File: src/rtl/ecc_pkg.sv
// rtl/ecc_pkg.sv - shared Hamming(12,8) types, widths and syndrome/class helpers
//
// Purpose : common definitions for the receive-side Hamming(12,8) check path.
//           Holds the error class enum, codeword/data/syndrome widths and
//           helper functions for the syndrome, error class and data extraction.
// Ports   : none (package)
package ecc_pkg;

    localparam int CW_W   = 12;
    localparam int DATA_W = 8;
    localparam int SYN_W  = 4;

    typedef enum logic [1:0] {
        CLEAN   = 2'd0,
        PARITY  = 2'd1,
        DATA    = 2'd2,
        INVALID = 2'd3
    } ecc_class_t;

    // Codeword bit k-1 holds Hamming position k. Each syndrome bit covers the
    // positions whose index has that bit set.
    function automatic logic [SYN_W-1:0] calc_syndrome(input logic [CW_W-1:0] cw);
        logic [SYN_W-1:0] s;
        s[0] = cw[0] ^ cw[2] ^ cw[4] ^ cw[6] ^ cw[8] ^ cw[10];
        s[1] = cw[1] ^ cw[2] ^ cw[5] ^ cw[6] ^ cw[9] ^ cw[10];
        s[2] = cw[3] ^ cw[4] ^ cw[5] ^ cw[6] ^ cw[11];
        s[3] = cw[7] ^ cw[8] ^ cw[9] ^ cw[10] ^ cw[11];
        return s;
    endfunction

    // Syndromes naming a check-bit position are PARITY, those naming a data
    // position are DATA, and 13..15 point outside the 12-bit word.
    function automatic ecc_class_t classify(input logic [SYN_W-1:0] syn);
        ecc_class_t c;
        case (syn)
            4'd0:                         c = CLEAN;
            4'd1, 4'd2, 4'd4, 4'd8:       c = PARITY;
            4'd13, 4'd14, 4'd15:          c = INVALID;
            default:                      c = DATA;
        endcase
        return c;
    endfunction

    // Data bits live at positions 3,5,6,7,9,10,11,12 (D0..D7).
    function automatic logic [DATA_W-1:0] extract_data(input logic [CW_W-1:0] cw);
        return {cw[11], cw[10], cw[9], cw[8], cw[6], cw[5], cw[4], cw[2]};
    endfunction

endpackage

File: src/rtl/ecc_cnt_sat.sv
// rtl/ecc_cnt_sat.sv - saturating event counter with clear priority
//
// Purpose : counts increment requests and sticks at all-ones; a clear in the
//           same cycle as an increment wins.
// Ports   : clk   - clock, rising edge
//           rst   - asynchronous active-high reset
//           i_inc - count one event this cycle
//           i_clr - synchronous clear (priority over i_inc)
//           o_cnt - current count
module ecc_cnt_sat #(
    parameter int CNT_W = 16
) (
    input  logic             clk,
    input  logic             rst,
    input  logic             i_inc,
    input  logic             i_clr,
    output logic [CNT_W-1:0] o_cnt
);

    localparam logic [CNT_W-1:0] ONE = {{(CNT_W-1){1'b0}}, 1'b1};

    logic [CNT_W-1:0] r_cnt;
    logic             w_at_max;

    assign w_at_max = &r_cnt;

    always_ff @(posedge clk or posedge rst) begin
        if (rst) begin
            r_cnt <= '0;
        end else if (i_clr) begin
            r_cnt <= '0;
        end else if (i_inc && !w_at_max) begin
            r_cnt <= r_cnt + ONE;
        end
    end

    assign o_cnt = r_cnt;

endmodule

File: src/rtl/ecc_syndrome_stage.sv
// rtl/ecc_syndrome_stage.sv - Hamming(12,8) syndrome check stage, 2-stage pipeline
//
// Purpose : accepts 12-bit codewords, registers them (S1), computes the syndrome
//           and error class from the S1 register and captures data/syndrome/class
//           into the output register (S2). Keeps saturating error counters and a
//           sticky error flag updated on delivered results.
// Ports   : clk, reset              - clock / asynchronous active-high reset
//           in_valid/in_ready/in_cw - codeword input handshake
//           out_valid/out_ready     - result output handshake
//           out_data                - raw data byte D7..D0
//           out_syn                 - {4'b0, S8,S4,S2,S1} mask source for the decoder
//           out_class               - CLEAN/PARITY/DATA/INVALID
//           clr_cnt                 - clears counters and sticky flag
//           cnt_corr, cnt_bad       - delivered PARITY|DATA / INVALID counts
//           err_sticky              - any non-CLEAN result delivered
module ecc_syndrome_stage
    import ecc_pkg::*;
#(
    parameter int CNT_W = 16
) (
    input  logic             clk,
    input  logic             reset,
    input  logic             in_valid,
    output logic             in_ready,
    input  logic [11:0]      in_cw,
    output logic             out_valid,
    input  logic             out_ready,
    output logic [7:0]       out_data,
    output logic [7:0]       out_syn,
    output logic [1:0]       out_class,
    input  logic             clr_cnt,
    output logic [CNT_W-1:0] cnt_corr,
    output logic [CNT_W-1:0] cnt_bad,
    output logic             err_sticky
);

    // Ready is held low while in reset and until the first clock after it.
    logic              r_rdy_en;
    logic              r_s1_valid;
    logic [CW_W-1:0]   r_s1_cw;
    logic              r_out_valid;
    logic [DATA_W-1:0] r_out_data;
    logic [SYN_W-1:0]  r_out_syn;
    ecc_class_t        r_out_class;
    logic              r_sticky;

    logic              w_s2_adv;
    logic              w_in_ready;
    logic              w_out_hs;
    logic [SYN_W-1:0]  w_s1_syn;
    ecc_class_t        w_s1_class;
    logic [DATA_W-1:0] w_s1_data;
    logic              w_inc_corr;
    logic              w_inc_bad;

    assign w_s1_syn   = calc_syndrome(r_s1_cw);
    assign w_s1_class = classify(w_s1_syn);
    assign w_s1_data  = extract_data(r_s1_cw);

    // S2 may load whenever it is empty or its result leaves this cycle; S1 may
    // load when it is empty or drains into S2. This is the only out->in path.
    assign w_s2_adv   = !r_out_valid || out_ready;
    assign w_in_ready = r_rdy_en && (!r_s1_valid || w_s2_adv);
    assign w_out_hs   = r_out_valid && out_ready;

    always_ff @(posedge clk or posedge reset) begin
        if (reset) begin
            r_rdy_en    <= 1'b0;
            r_s1_valid  <= 1'b0;
            r_s1_cw     <= '0;
            r_out_valid <= 1'b0;
            r_out_data  <= '0;
            r_out_syn   <= '0;
            r_out_class <= CLEAN;
        end else begin
            r_rdy_en <= 1'b1;
            if (w_in_ready) begin
                r_s1_valid <= in_valid;
                if (in_valid) begin
                    r_s1_cw <= in_cw;
                end
            end
            if (w_s2_adv) begin
                r_out_valid <= r_s1_valid;
                if (r_s1_valid) begin
                    r_out_data  <= w_s1_data;
                    r_out_syn   <= w_s1_syn;
                    r_out_class <= w_s1_class;
                end
            end
        end
    end

    assign w_inc_corr = w_out_hs && ((r_out_class == PARITY) || (r_out_class == DATA));
    assign w_inc_bad  = w_out_hs && (r_out_class == INVALID);

    always_ff @(posedge clk or posedge reset) begin
        if (reset) begin
            r_sticky <= 1'b0;
        end else if (clr_cnt) begin
            r_sticky <= 1'b0;
        end else if (w_out_hs && (r_out_class != CLEAN)) begin
            r_sticky <= 1'b1;
        end
    end

    ecc_cnt_sat #(.CNT_W(CNT_W)) u_cnt_corr (
        .clk   (clk),
        .rst   (reset),
        .i_inc (w_inc_corr),
        .i_clr (clr_cnt),
        .o_cnt (cnt_corr)
    );

    ecc_cnt_sat #(.CNT_W(CNT_W)) u_cnt_bad (
        .clk   (clk),
        .rst   (reset),
        .i_inc (w_inc_bad),
        .i_clr (clr_cnt),
        .o_cnt (cnt_bad)
    );

    assign in_ready   = w_in_ready;
    assign out_valid  = r_out_valid;
    assign out_data   = r_out_data;
    assign out_syn    = {4'b0000, r_out_syn};
    assign out_class  = r_out_class;
    assign err_sticky = r_sticky;

endmodule

File: config.mk
export PLATFORM = asap7
export DESIGN_NAME = ecc_syndrome_stage
export DESIGN_NICKNAME = d
export VERILOG_FILES = /design/src/rtl/ecc_pkg.sv /design/src/rtl/ecc_cnt_sat.sv /design/src/rtl/ecc_syndrome_stage.sv
export SDC_FILE = /design/constraint.sdc
export NUM_CORES = 1
export LEC_CHECK = 0
export BUFFER_PORTS_ARGS = -buffer_cell BUFx2_ASAP7_75t_R
export CAP_MARGIN = 40
export CORE_MARGIN = 1
export CORE_UTILIZATION = 50
export CORNER = WC
export CTS_BUF_LIST = BUFx16f_ASAP7_75t_R
export CTS_CLUSTER_SIZE = 12
export DETAILED_ROUTE_END_ITERATION = 12
export PLACE_DENSITY = 0.85
export SETUP_SLACK_MARGIN = 2.0
export SYNTH_ARGS = -nofsm -noshare
export SYNTH_HDL_FRONTEND = slang
export SYNTH_HIERARCHICAL = 1
export SYNTH_MINIMUM_KEEP_SIZE = 0
export SYNTH_SLANG_ARGS = --single-unit
File: constraint.sdc
# times in ps, capacitances in fF
create_clock -name clk -period 1030 [get_ports clk]
set_input_delay 51.5 -clock clk [delete_from_list [all_inputs] [get_ports clk]]
set_output_delay 51.5 -clock clk [all_outputs]
set_load 5 [all_outputs]
==> results by group, run 1 <==
Status
  – Status: finished, final reports clean

Yosys
  – Top-area cell type share of the netlist area: between 40 and 50%
  – Predominant post-synthesis flop cell: DFFASRHQNx1
  – Ys Warns: 34
  – Yosys cell types: 27
  – Post-Synthesis Cells: around 340
  – Avg Cell Area, Syn: 0.143 um2
  – Seq cells post-synth: 62
  – Most common library cells after synthesis: 62 x DFFASRHQNx1, 59 x INVx1, 32 x NAND2x1
  – Asr flop ratio synth: 100%
  – Top cells by area, synth: DFFASRHQNx1 48%, NAND2x1 5.7%, OA21x2 5.4%
  – Post-synthesis cell area: 49.1 um2
  – Seq/Total Area, Yosys: a little under half
  – Most numerous cell in the Yosys netlist: DFFASRHQNx1
  – Leading area contributor after synthesis: DFFASRHQNx1

CTS
  – Root buffer selected by CTS: BUFx16f
  – CTS tree: done
  – Worst skew pair latency: between 60 and 70 ps
  – Cts hold-fix bufs: 0
  – Post-cts sizing count: 0
  – CTS clk-pin slew, worst paths: roughly 15 ps
  – Post-CTS setup buffer count: 0
  – # clock sinks: 62
  – H-tree levels: 3
  – CTS Buffer Depth: 2
  – Total CTS buffers: 9

STA
  – Period utilization: 50.5%
  – Final TNS setup: 0 ps
  – Hold WS: roughly 23 ps
  – Fmax: 1920 MHz
  – Endpoints failing setup: 0
  – Relative slew slack: 33.5%
  – Clk_skew: 4.81 ps
  – Unrepaired setup endpoints after global routing: no
  – Worst slew pin tran: 213 ps
  – PnR worst setup slack: slightly above 500 ps
  – Final hold viol count: 0
  – Max Transition Viols Final: 0
  – Tmin final: 520 ps

Worst setup path
  – R2r endpoint: u_cnt_corr/o_cnt[11]
  – CP required: 1059 ps
  – Crit Reg-Reg Startpoint: out_class[0]
  – Crit end category: flop
  – WS Path Type: reg2reg
  – Slowest stage cell, crit path: DFFASRHQNx1
  – Crit-path max FO: 6
  – Worst path bufs/invs: 1
  – Worst Reg2Reg Path Length in Cells: 7
  – CP delay by family, top: simple AND/OR/NAND/NOR gates
  – Critical path arrival: 550 ps
  – CP cell instances: XOR2x2 > AND3x1 > INVx1 > OR3x2 > OR4x1 > OAI21x1 > OA211x2
  – Max incr delay on CP: 116 ps
  – Critical Path Source Type: flop
  – R2R setup slack: 510 ps

Layout
  – # diodes: 0
  – Area of the multi-input gates: 21.4 um2
  – Final net count: 483
  – Share of layout cells above drive strength 1: 32.3%
  – Non-filler cells, final: 543
  – Register area: 23.5 um2
  – Final Util: 63.3%
  – Area growth syn-to-layout: 23.8%
  – Fill count: 528
  – Design area: 60.8 um2

Drt
  – Routed vias: 3245
  – TritonRoute pass-1 iters: 3
  – Initial DRC count: 82
  – Post-route DRC: 0
  – Drt via density: 5.98
  – ANT nets after route: 0
  – Final wirelength: 856 um
  – Avg WL per Cell: between 1.5 and 2 um

GRT
  – Total gr overflow: 0
  – Overall Global Routing Usage: just under 8%
  – Global-route wire length before repair: 1430 um
  – Vias in the first global route: just over 3000
  – Pin count of the biggest net entering global routing: 31

Floorplanning
  – Die area: 142 um2
  – CORE AREA: 96.1 um2
  – Site row count: 36
  – Initial core utilization: 51.1%
  – Die W: between 10 and 15 um
  – Num ports: 70
  – Die H: 11.9 um

Pwr
  – Cell Pwr Density: 3470 nW/um2
  – Leak: around 640 nW
  – Total power: 0.211 mW
  – Worst VDD drop: 1.72 mV

Hold path
  – WHS Path Cells: 2
  – Hold Path Origin: in_cw[10]
  – Min-delay worst type: in2reg
  – Hold Path Sink: r_s1_cw[10]

Placed design
  – Area post-placement: 57.4 um2
  – Setup WS pre-CTS: a little over 500 ps
  – GPL Wtd Cong: 0.566
  – IO buf count: 65
  – DP HPWL: 669 um
  – Cells after DPL: 527

Job
  – Max-cap violations: 0
cell type report:
class                      instances  area share [%]
sequential                        62            38.7
multi-input combinational        201            35.3
timing repair buffer              66            7.92
tie                               67            4.82
clock buffer                       9            4.75
inverter                          59            4.27
tap                               72            3.45
clock inverter                     7           0.840
where the power goes:
group	internal, mW	switching [mW]	total (mW)	leakage, nW
registers	0.0529	0.00702	0.0600	137
logic	0.0352	0.0403	0.0759	432
clock network	0.0487	0.0262	0.0750	71.1
worst max-delay path by stage:
| stage | start | slack (ps) | end | cells after the start |
|---|---|---|---|---|
| after global routing | out_class[0] | 501 | u_cnt_corr/o_cnt[11] | 7 |
| after CTS | out_class[0] | 513 | u_cnt_corr/o_cnt[11] | 7 |
| after floorplan | out_valid | 490 | u_cnt_bad/o_cnt[11] | 10 |
| after detailed placement | out_class[0] | 516 | u_cnt_corr/o_cnt[11] | 7 |
| after global placement | out_class[0] | 529 | u_cnt_corr/o_cnt[11] | 7 |
| final | out_class[0] | 510 | u_cnt_corr/o_cnt[11] | 7 |
routing by layer:
metal / vias to the layer above / GRT usage (%) / wire, um
M3: 176 / 16.4 / 432
M4: 41 / 2.92 / 90
M5: 0 / 2.91 / 34
M1: 1262 / - / -
M7: - / 0 / 0
M2: 1766 / 16.5 / 298
M6: 0 / 0 / 0
kinds of logic after synthesis:
family,Yosys count,synth area share [%]
and+or+nand+nor,107,19.7
buffers and inverters,76,8.14
AOI/OAI and AO/OA,64,13.8
DFF,62,47.9
xor gates and xnor gates,29,9.83
other,4,0.356
adders and majority gates,1,0.267
layout by cell type, fill, tap and decap left out:
master and n:
AND3x1 18, OA21x2 26, AO21x2 1, TIEHIx1 63, OA211x2 7, AO21x1 11
INVx1 58, INVx4 2, OR4x1 20, XOR2x2 6, AND4x1 1, XNOR2x2 11
NOR2x1 7, AOI22x1 1, TIELOx1 4, INVx5 1, DFFASRHQNx1 62, XNOR2x1 12
OAI21x1 13, BUFx16f 9, OR2x2 6, OR3x1 12, NAND2x1 32, AOI21x1 5
OR3x2 2, AND2x2 9, BUFx2 66, INVx2 5, MAJx2 1
flip-flops by register name, summed over array words and instances, names as in the netlist:
signal / count
r_s1_cw: 12
out_class: 2
out_data: 8
u_cnt_bad/o_cnt: 16
r_out_syn: 4
err_sticky: 1
r_rdy_en: 1
r_s1_valid: 1
u_cnt_corr/o_cnt: 16
out_valid: 1
Note: power is estimated with default switching activity, not from simulation.
==> run 2: changes to the inputs <==
--- a/config.mk
+++ b/config.mk
@@ -13,7 +13,7 @@
 export CTS_BUF_LIST = BUFx16f_ASAP7_75t_R
 export CTS_CLUSTER_SIZE = 12
 export DETAILED_ROUTE_END_ITERATION = 12
-export PLACE_DENSITY = 0.85
+export PLACE_DENSITY = 0.88
 export SETUP_SLACK_MARGIN = 2.0
 export SYNTH_ARGS = -nofsm -noshare
 export SYNTH_HDL_FRONTEND = slang
==> constraint.sdc (replaced) <==
# times in ps, capacitances in fF
create_clock -name clk -period 460 [get_ports clk]
set_input_delay 23 -clock clk [delete_from_list [all_inputs] [get_ports clk]]
set_output_delay 23 -clock clk [all_outputs]
set_load 5 [all_outputs]
==> results by group, run 2 (synthesized netlist as in run 1, its figures left out) <==
Floorplanning
  – Num ports: 70
  – Site row count: 36
  – Die area: 142 um2
  – Initial core utilization: 51.1%
  – CORE AREA: ~96 um2
  – Die W: ~12 um
  – Die H: 11.9 um

Worst setup path
  – Crit-path max FO: 5
  – Crit end category: flop
  – Slowest stage cell, crit path: DFFASRHQNx1
  – Critical Path Source Type: flop
  – CP required: 490 ps
  – Max incr delay on CP: around 96 ps
  – Most frequent CP cell: INVx2
  – CP cell instances: INVx2 > NAND2x1 > OR3x1 > INVx2 > INVx2 > OR3x2 > OR4x1 > OAI21x1 > OA211x2
  – WS Path Type: reg2reg
  – Critical path arrival: 485 ps

Drt
  – Initial DRC count: 102
  – M3 wire length: 465 um
  – Routed vias: 3549
  – Avg WL per Cell: 1.53 um
  – ANT nets after route: 0
  – Post-route DRC: 0
  – TritonRoute pass-1 iters: 3
  – Final wirelength: roughly 900 um
  – Drt via density: 6.04
  – M2 WL: 293 um
  – M4 WL: 99 um

STA
  – Tmin final: 455 ps
  – Final TNS setup: 0 ps
  – Unrepaired setup endpoints after global routing: yes
  – Relative slew slack: between 30% and 40%
  – Worst slew pin tran: 213 ps
  – Final hold viol count: 0
  – PnR worst setup slack: 5.24 ps
  – Endpoints failing setup: 0
  – Clk_skew: 5.03 ps
  – Max Transition Viols Final: 0
  – Period utilization: 98.9%
  – Fmax: 2200 MHz

CTS
  – CTS clk-pin slew, worst paths: between 15 and 20 ps
  – Total CTS buffers: 9
  – H-tree levels: 3
  – Root buffer selected by CTS: BUFx16f
  – # clock sinks: 62
  – CTS Buffer Depth: 2
  – Worst skew pair latency: 65 ps
  – Post-cts sizing count: 0
  – CTS tree: done

Layout
  – Commonest cells after routing, fill and taps aside: 110 x BUFx2, 63 x TIEHIx1, 62 x DFFASRHQNx1
  – # diodes: 0
  – Commonest non-fill, non-tap cell in the layout: BUFx2
  – Fill count: 468
  – Final net count: 528
  – Area growth syn-to-layout: 31.2%
  – Share of layout cells above drive strength 1: 39.0%

Pwr
  – Worst VDD drop: 3.73 mV
  – Comb power frac: a little under two fifths
  – Leak: 700 nW
  – Cell Pwr Density: 7610 nW/um2
  – P_sw: 0.172 mW
  – P_int: around 0.32 mW
  – Clk network pwr share: 35.2%
  – Sequential share of power: 26.9%
  – Total power: ~0.49 mW
  – Switching Share: a little over a third

GRT
  – Overall Global Routing Usage: 8.27%
  – Total gr overflow: 0
  – Vias in the first global route: 3388
  – Pin count of the biggest net entering global routing: 31
  – Global-route wire length before repair: 1500 um

Placed design
  – IO buf count: 65
  – Setup WS pre-CTS: 1.63 ps
  – GPL Wtd Cong: approximately 0.56
  – DP HPWL: a little under 700 um

Status
  – Status: finished, final reports clean

Job
  – Max-cap violations: 0

Hold path
  – Min-delay worst type: in2async
## run 2: power by group through the flow
stage / Combinational [mW] / Sequential [mW] / Clock, mW
floorplan: 0.144 / 0.134 / 0
global placement: 0.178 / 0.133 / 0
detailed placement: 0.180 / 0.134 / 0
CTS: 0.185 / 0.132 / 0.174
global route: 0.193 / 0.133 / 0.178
finish: 0.186 / 0.132 / 0.173
## run 2: path summary, 6_finish.rpt
check                           startpoint             endpoint  slack, ps  depth (start not counted)
worst max-delay path             out_valid  u_cnt_bad/o_cnt[11]          5                          9
worst min-delay path                 reset           err_sticky         18                          2
worst min register to register  err_sticky           err_sticky         84                          1
min in group clk                   clr_cnt  u_cnt_bad/o_cnt[15]         19                          3
max in group asynchronous            reset  u_cnt_bad/o_cnt[10]        390                          2
worst max register to register   out_valid  u_cnt_bad/o_cnt[11]          5                          9
## run 2: timing repair
action	4_1_cts	5_1_grt
setup buffers	3	3
pin swaps	0	6
setup endpoints to repair	2	4
hold buffers	13	0
endpoints found under the hold margin	15	0
## run 2: critical path: cells and delay by family (launching register included)
kind                   cells  cell delay [ps]
flip-flops                 1               96
AND/OR/NAND/NOR            4              205
buffers and inverters      3               52
AO/OA/AOI/OAI              2               66
## run 2: final cells by class
type	instances	area, um2	share of cell area [%]
Sequential cell	62	23.5	36.5
Multi-Input combinational cell	201	21.4	33.3
Timing Repair Buffer	111	8.11	12.6
Tie cell	67	2.93	4.55
Clock buffer	9	2.89	4.48
Inverter	59	2.65	4.12
Tap cell	72	2.10	3.26
Clock inverter	7	0.802	1.24
## run 2: metrics by stage
stage / cell area, um2 / instances / util, % / hold WS [ps]
after floorplan: 51.9 / 406 / - / 11.9
after CTS: 64.2 / 585 / 66.8 / 18.1
final: 64.4 / 588 / 67.1 / 18.5
after global routing: 64.4 / 588 / 67.1 / 18.0
after global placement: 59.4 / 553 / 61.8 / 63.2
after detailed placement: 59.4 / 553 / 61.8 / 63.4
## run 2: metal layers
metal	vias up	global-route usage [%]	part of all wire, %
M3	228	17.2	52
M6	0	0	0
M2	1924	16.8	33
M7	-	0	0
M4	46	3.09	11
M1	1351	-	-
M5	0	3.50	4.2
==> run 3: changes to the inputs <==
==> constraint.sdc (replaced) <==
# times in ps, capacitances in fF
create_clock -name clk -period 460 [get_ports clk]
set_input_delay 92 -clock clk [delete_from_list [all_inputs] [get_ports clk]]
set_output_delay 92 -clock clk [all_outputs]
set_load 5 [all_outputs]
==> results by group, run 3 (synthesized netlist as in run 1, its figures left out) <==
Layout
  – Share of layout cells above drive strength 1: 37.1%
  – Commonest non-fill, non-tap cell in the layout: BUFx2
  – Area growth syn-to-layout: 28.7%
  – Register area: between 20 and 25 um2
  – Fill count: 489
  – Area of the multi-input gates: 21.4 um2
  – Design area: approximately 63 um2
  – # diodes: 0
  – Final Util: between 60% and 70%
  – Commonest cells after routing, fill and taps aside: 96 x BUFx2, 63 x TIEHIx1, 62 x DFFASRHQNx1
  – Final net count: 516

Pwr
  – P_int: 0.314 mW
  – Cell Pwr Density: 7630 nW/um2
  – P_sw: 0.167 mW
  – Leak: 686 nW
  – Worst VDD drop: 3.67 mV
  – Sequential share of power: 27.2%
  – Total power: ~0.48 mW
  – Clk network pwr share: between 30% and 40%
  – Switching Share: between 30% and 40%
  – Comb power frac: 38.8%

Drt
  – Drt via density: 6.05
  – Initial DRC count: 100
  – Avg WL per Cell: 1.55 um
  – Post-route DRC: 0
  – Final wirelength: 890 um
  – ANT nets after route: 0
  – Routed vias: 3483
  – TritonRoute pass-1 iters: 4

Floorplanning
  – Site row count: 36
  – Num ports: 70
  – Die area: 142 um2
  – Die H: 11.9 um
  – Initial core utilization: 51.1%
  – CORE AREA: 96.1 um2
  – Die W: 11.9 um

STA
  – Clk_skew: approximately 5.2 ps
  – Final hold viol count: 0
  – PnR worst setup slack: 1.19 ps
  – Max Transition Viols Final: 0
  – Unrepaired setup endpoints after global routing: yes
  – Tmin final: 459 ps
  – Final TNS setup: 0 ps
  – Relative slew slack: 35.2%
  – Worst slew pin tran: approximately 210 ps
  – Period utilization: 99.7%
  – Fmax: approximately 2200 MHz
  – Endpoints failing setup: 0

GRT
  – Vias in the first global route: 3295
  – Global-route wire length before repair: 1460 um
  – Pin count of the biggest net entering global routing: 31
  – Total gr overflow: 0
  – Overall Global Routing Usage: under 10%

CTS
  – CTS tree: done
  – Total CTS buffers: 9
  – Worst skew pair latency: ~64 ps
  – CTS clk-pin slew, worst paths: ~14 ps
  – H-tree levels: 3
  – CTS Buffer Depth: 2
  – Post-cts sizing count: 0
  – Root buffer selected by CTS: BUFx16f
  – # clock sinks: 62

Worst setup path
  – Crit-path max FO: 4
  – WS Path Type: reg2reg
  – Slowest stage cell, crit path: DFFASRHQNx1
  – Critical Path Source Type: flop
  – CP required: 490 ps
  – Critical path arrival: 489 ps
  – Max incr delay on CP: 100 ps
  – Crit end category: flop
  – CP cell instances: XOR2x2 > AND3x2 > INVx2 > OR3x2 > OR4x1 > OAI21x1 > OA211x2

Placed design
  – Setup WS pre-CTS: 2.58 ps
  – DP HPWL: 681 um
  – GPL Wtd Cong: approximately 0.57
  – IO buf count: between 60 and 70
  – Area post-placement: between 50 and 60 um2

Job
  – Max-cap violations: 0

Hold path
  – Min-delay worst type: in2reg

Status
  – Status: finished, final reports clean
## run 3: cell count changes in the layout (fill, tap and decap cells not counted), sizes merged
cell	previous run	this run
BUF	120	108
INV	65	66
CKINVDC	1	0
## run 3: critical path: cells and delay by family, from the launching register on
family / cells / cell delay [ps]
simple gates: 3 / 184
flops: 1 / 100
compound gates: 2 / 64
xor+xnor: 1 / 60
buf+inv: 1 / 16
## run 3: timing repair
item	4_1_cts	5_1_grt
setup endpoints to repair	1	7
endpoints found under the hold margin	0	0
hold buffers	0	0
pin swaps	3	7
setup buffers	2	5
## run 3: cell type report
type                    count  area share, %
well taps                  72           3.32
multi-input cells         201           33.9
inverters                  59           4.20
tie cells                  67           4.64
repair buffers             99           11.5
clock inverters             7          0.646
flip-flops and latches     62           37.2
clock buffers               9           4.57
## run 3: final timing paths
check / from / endpoint / slack, ps / depth (start not counted)
setup / recovery: out_class[0] / u_cnt_corr/o_cnt[11] / 1 / 7
min in group asynchronous: reset / err_sticky / 90 / 2
hold reg to reg: err_sticky / err_sticky / 85 / 1
max in group asynchronous: reset / u_cnt_bad/o_cnt[10] / 322 / 2
hold / removal: in_cw[1] / r_s1_cw[1] / 64 / 2
setup reg to reg: out_class[0] / u_cnt_corr/o_cnt[11] / 1 / 7
## run 3: power groups by stage
stage | Combinational, mW | Sequential, mW | Clock (mW)
after detailed placement | 0.182 | 0.133 | 0
after CTS | 0.184 | 0.132 | 0.165
after global placement | 0.180 | 0.133 | 0
after floorplan | 0.144 | 0.134 | 0
after global routing | 0.194 | 0.133 | 0.169
final | 0.187 | 0.131 | 0.164
## run 3: stage by stage
stage	std cells	hold WS, ps
floorplan	406	80.0
global placement	553	84.1
detailed placement	553	86.0
CTS	571	62.6
global route	576	62.7
finish	576	64.0
## run 3: metal layers
| layer | wire length [um] | global-route usage, % |
|---|---|---|
| M7 | 0 | 0 |
| M3 | 465 | 16.9 |
| M4 | 88 | 3.15 |
| M2 | 305 | 16.5 |
| M6 | 0 | 0 |
| M5 | 30 | 2.37 |
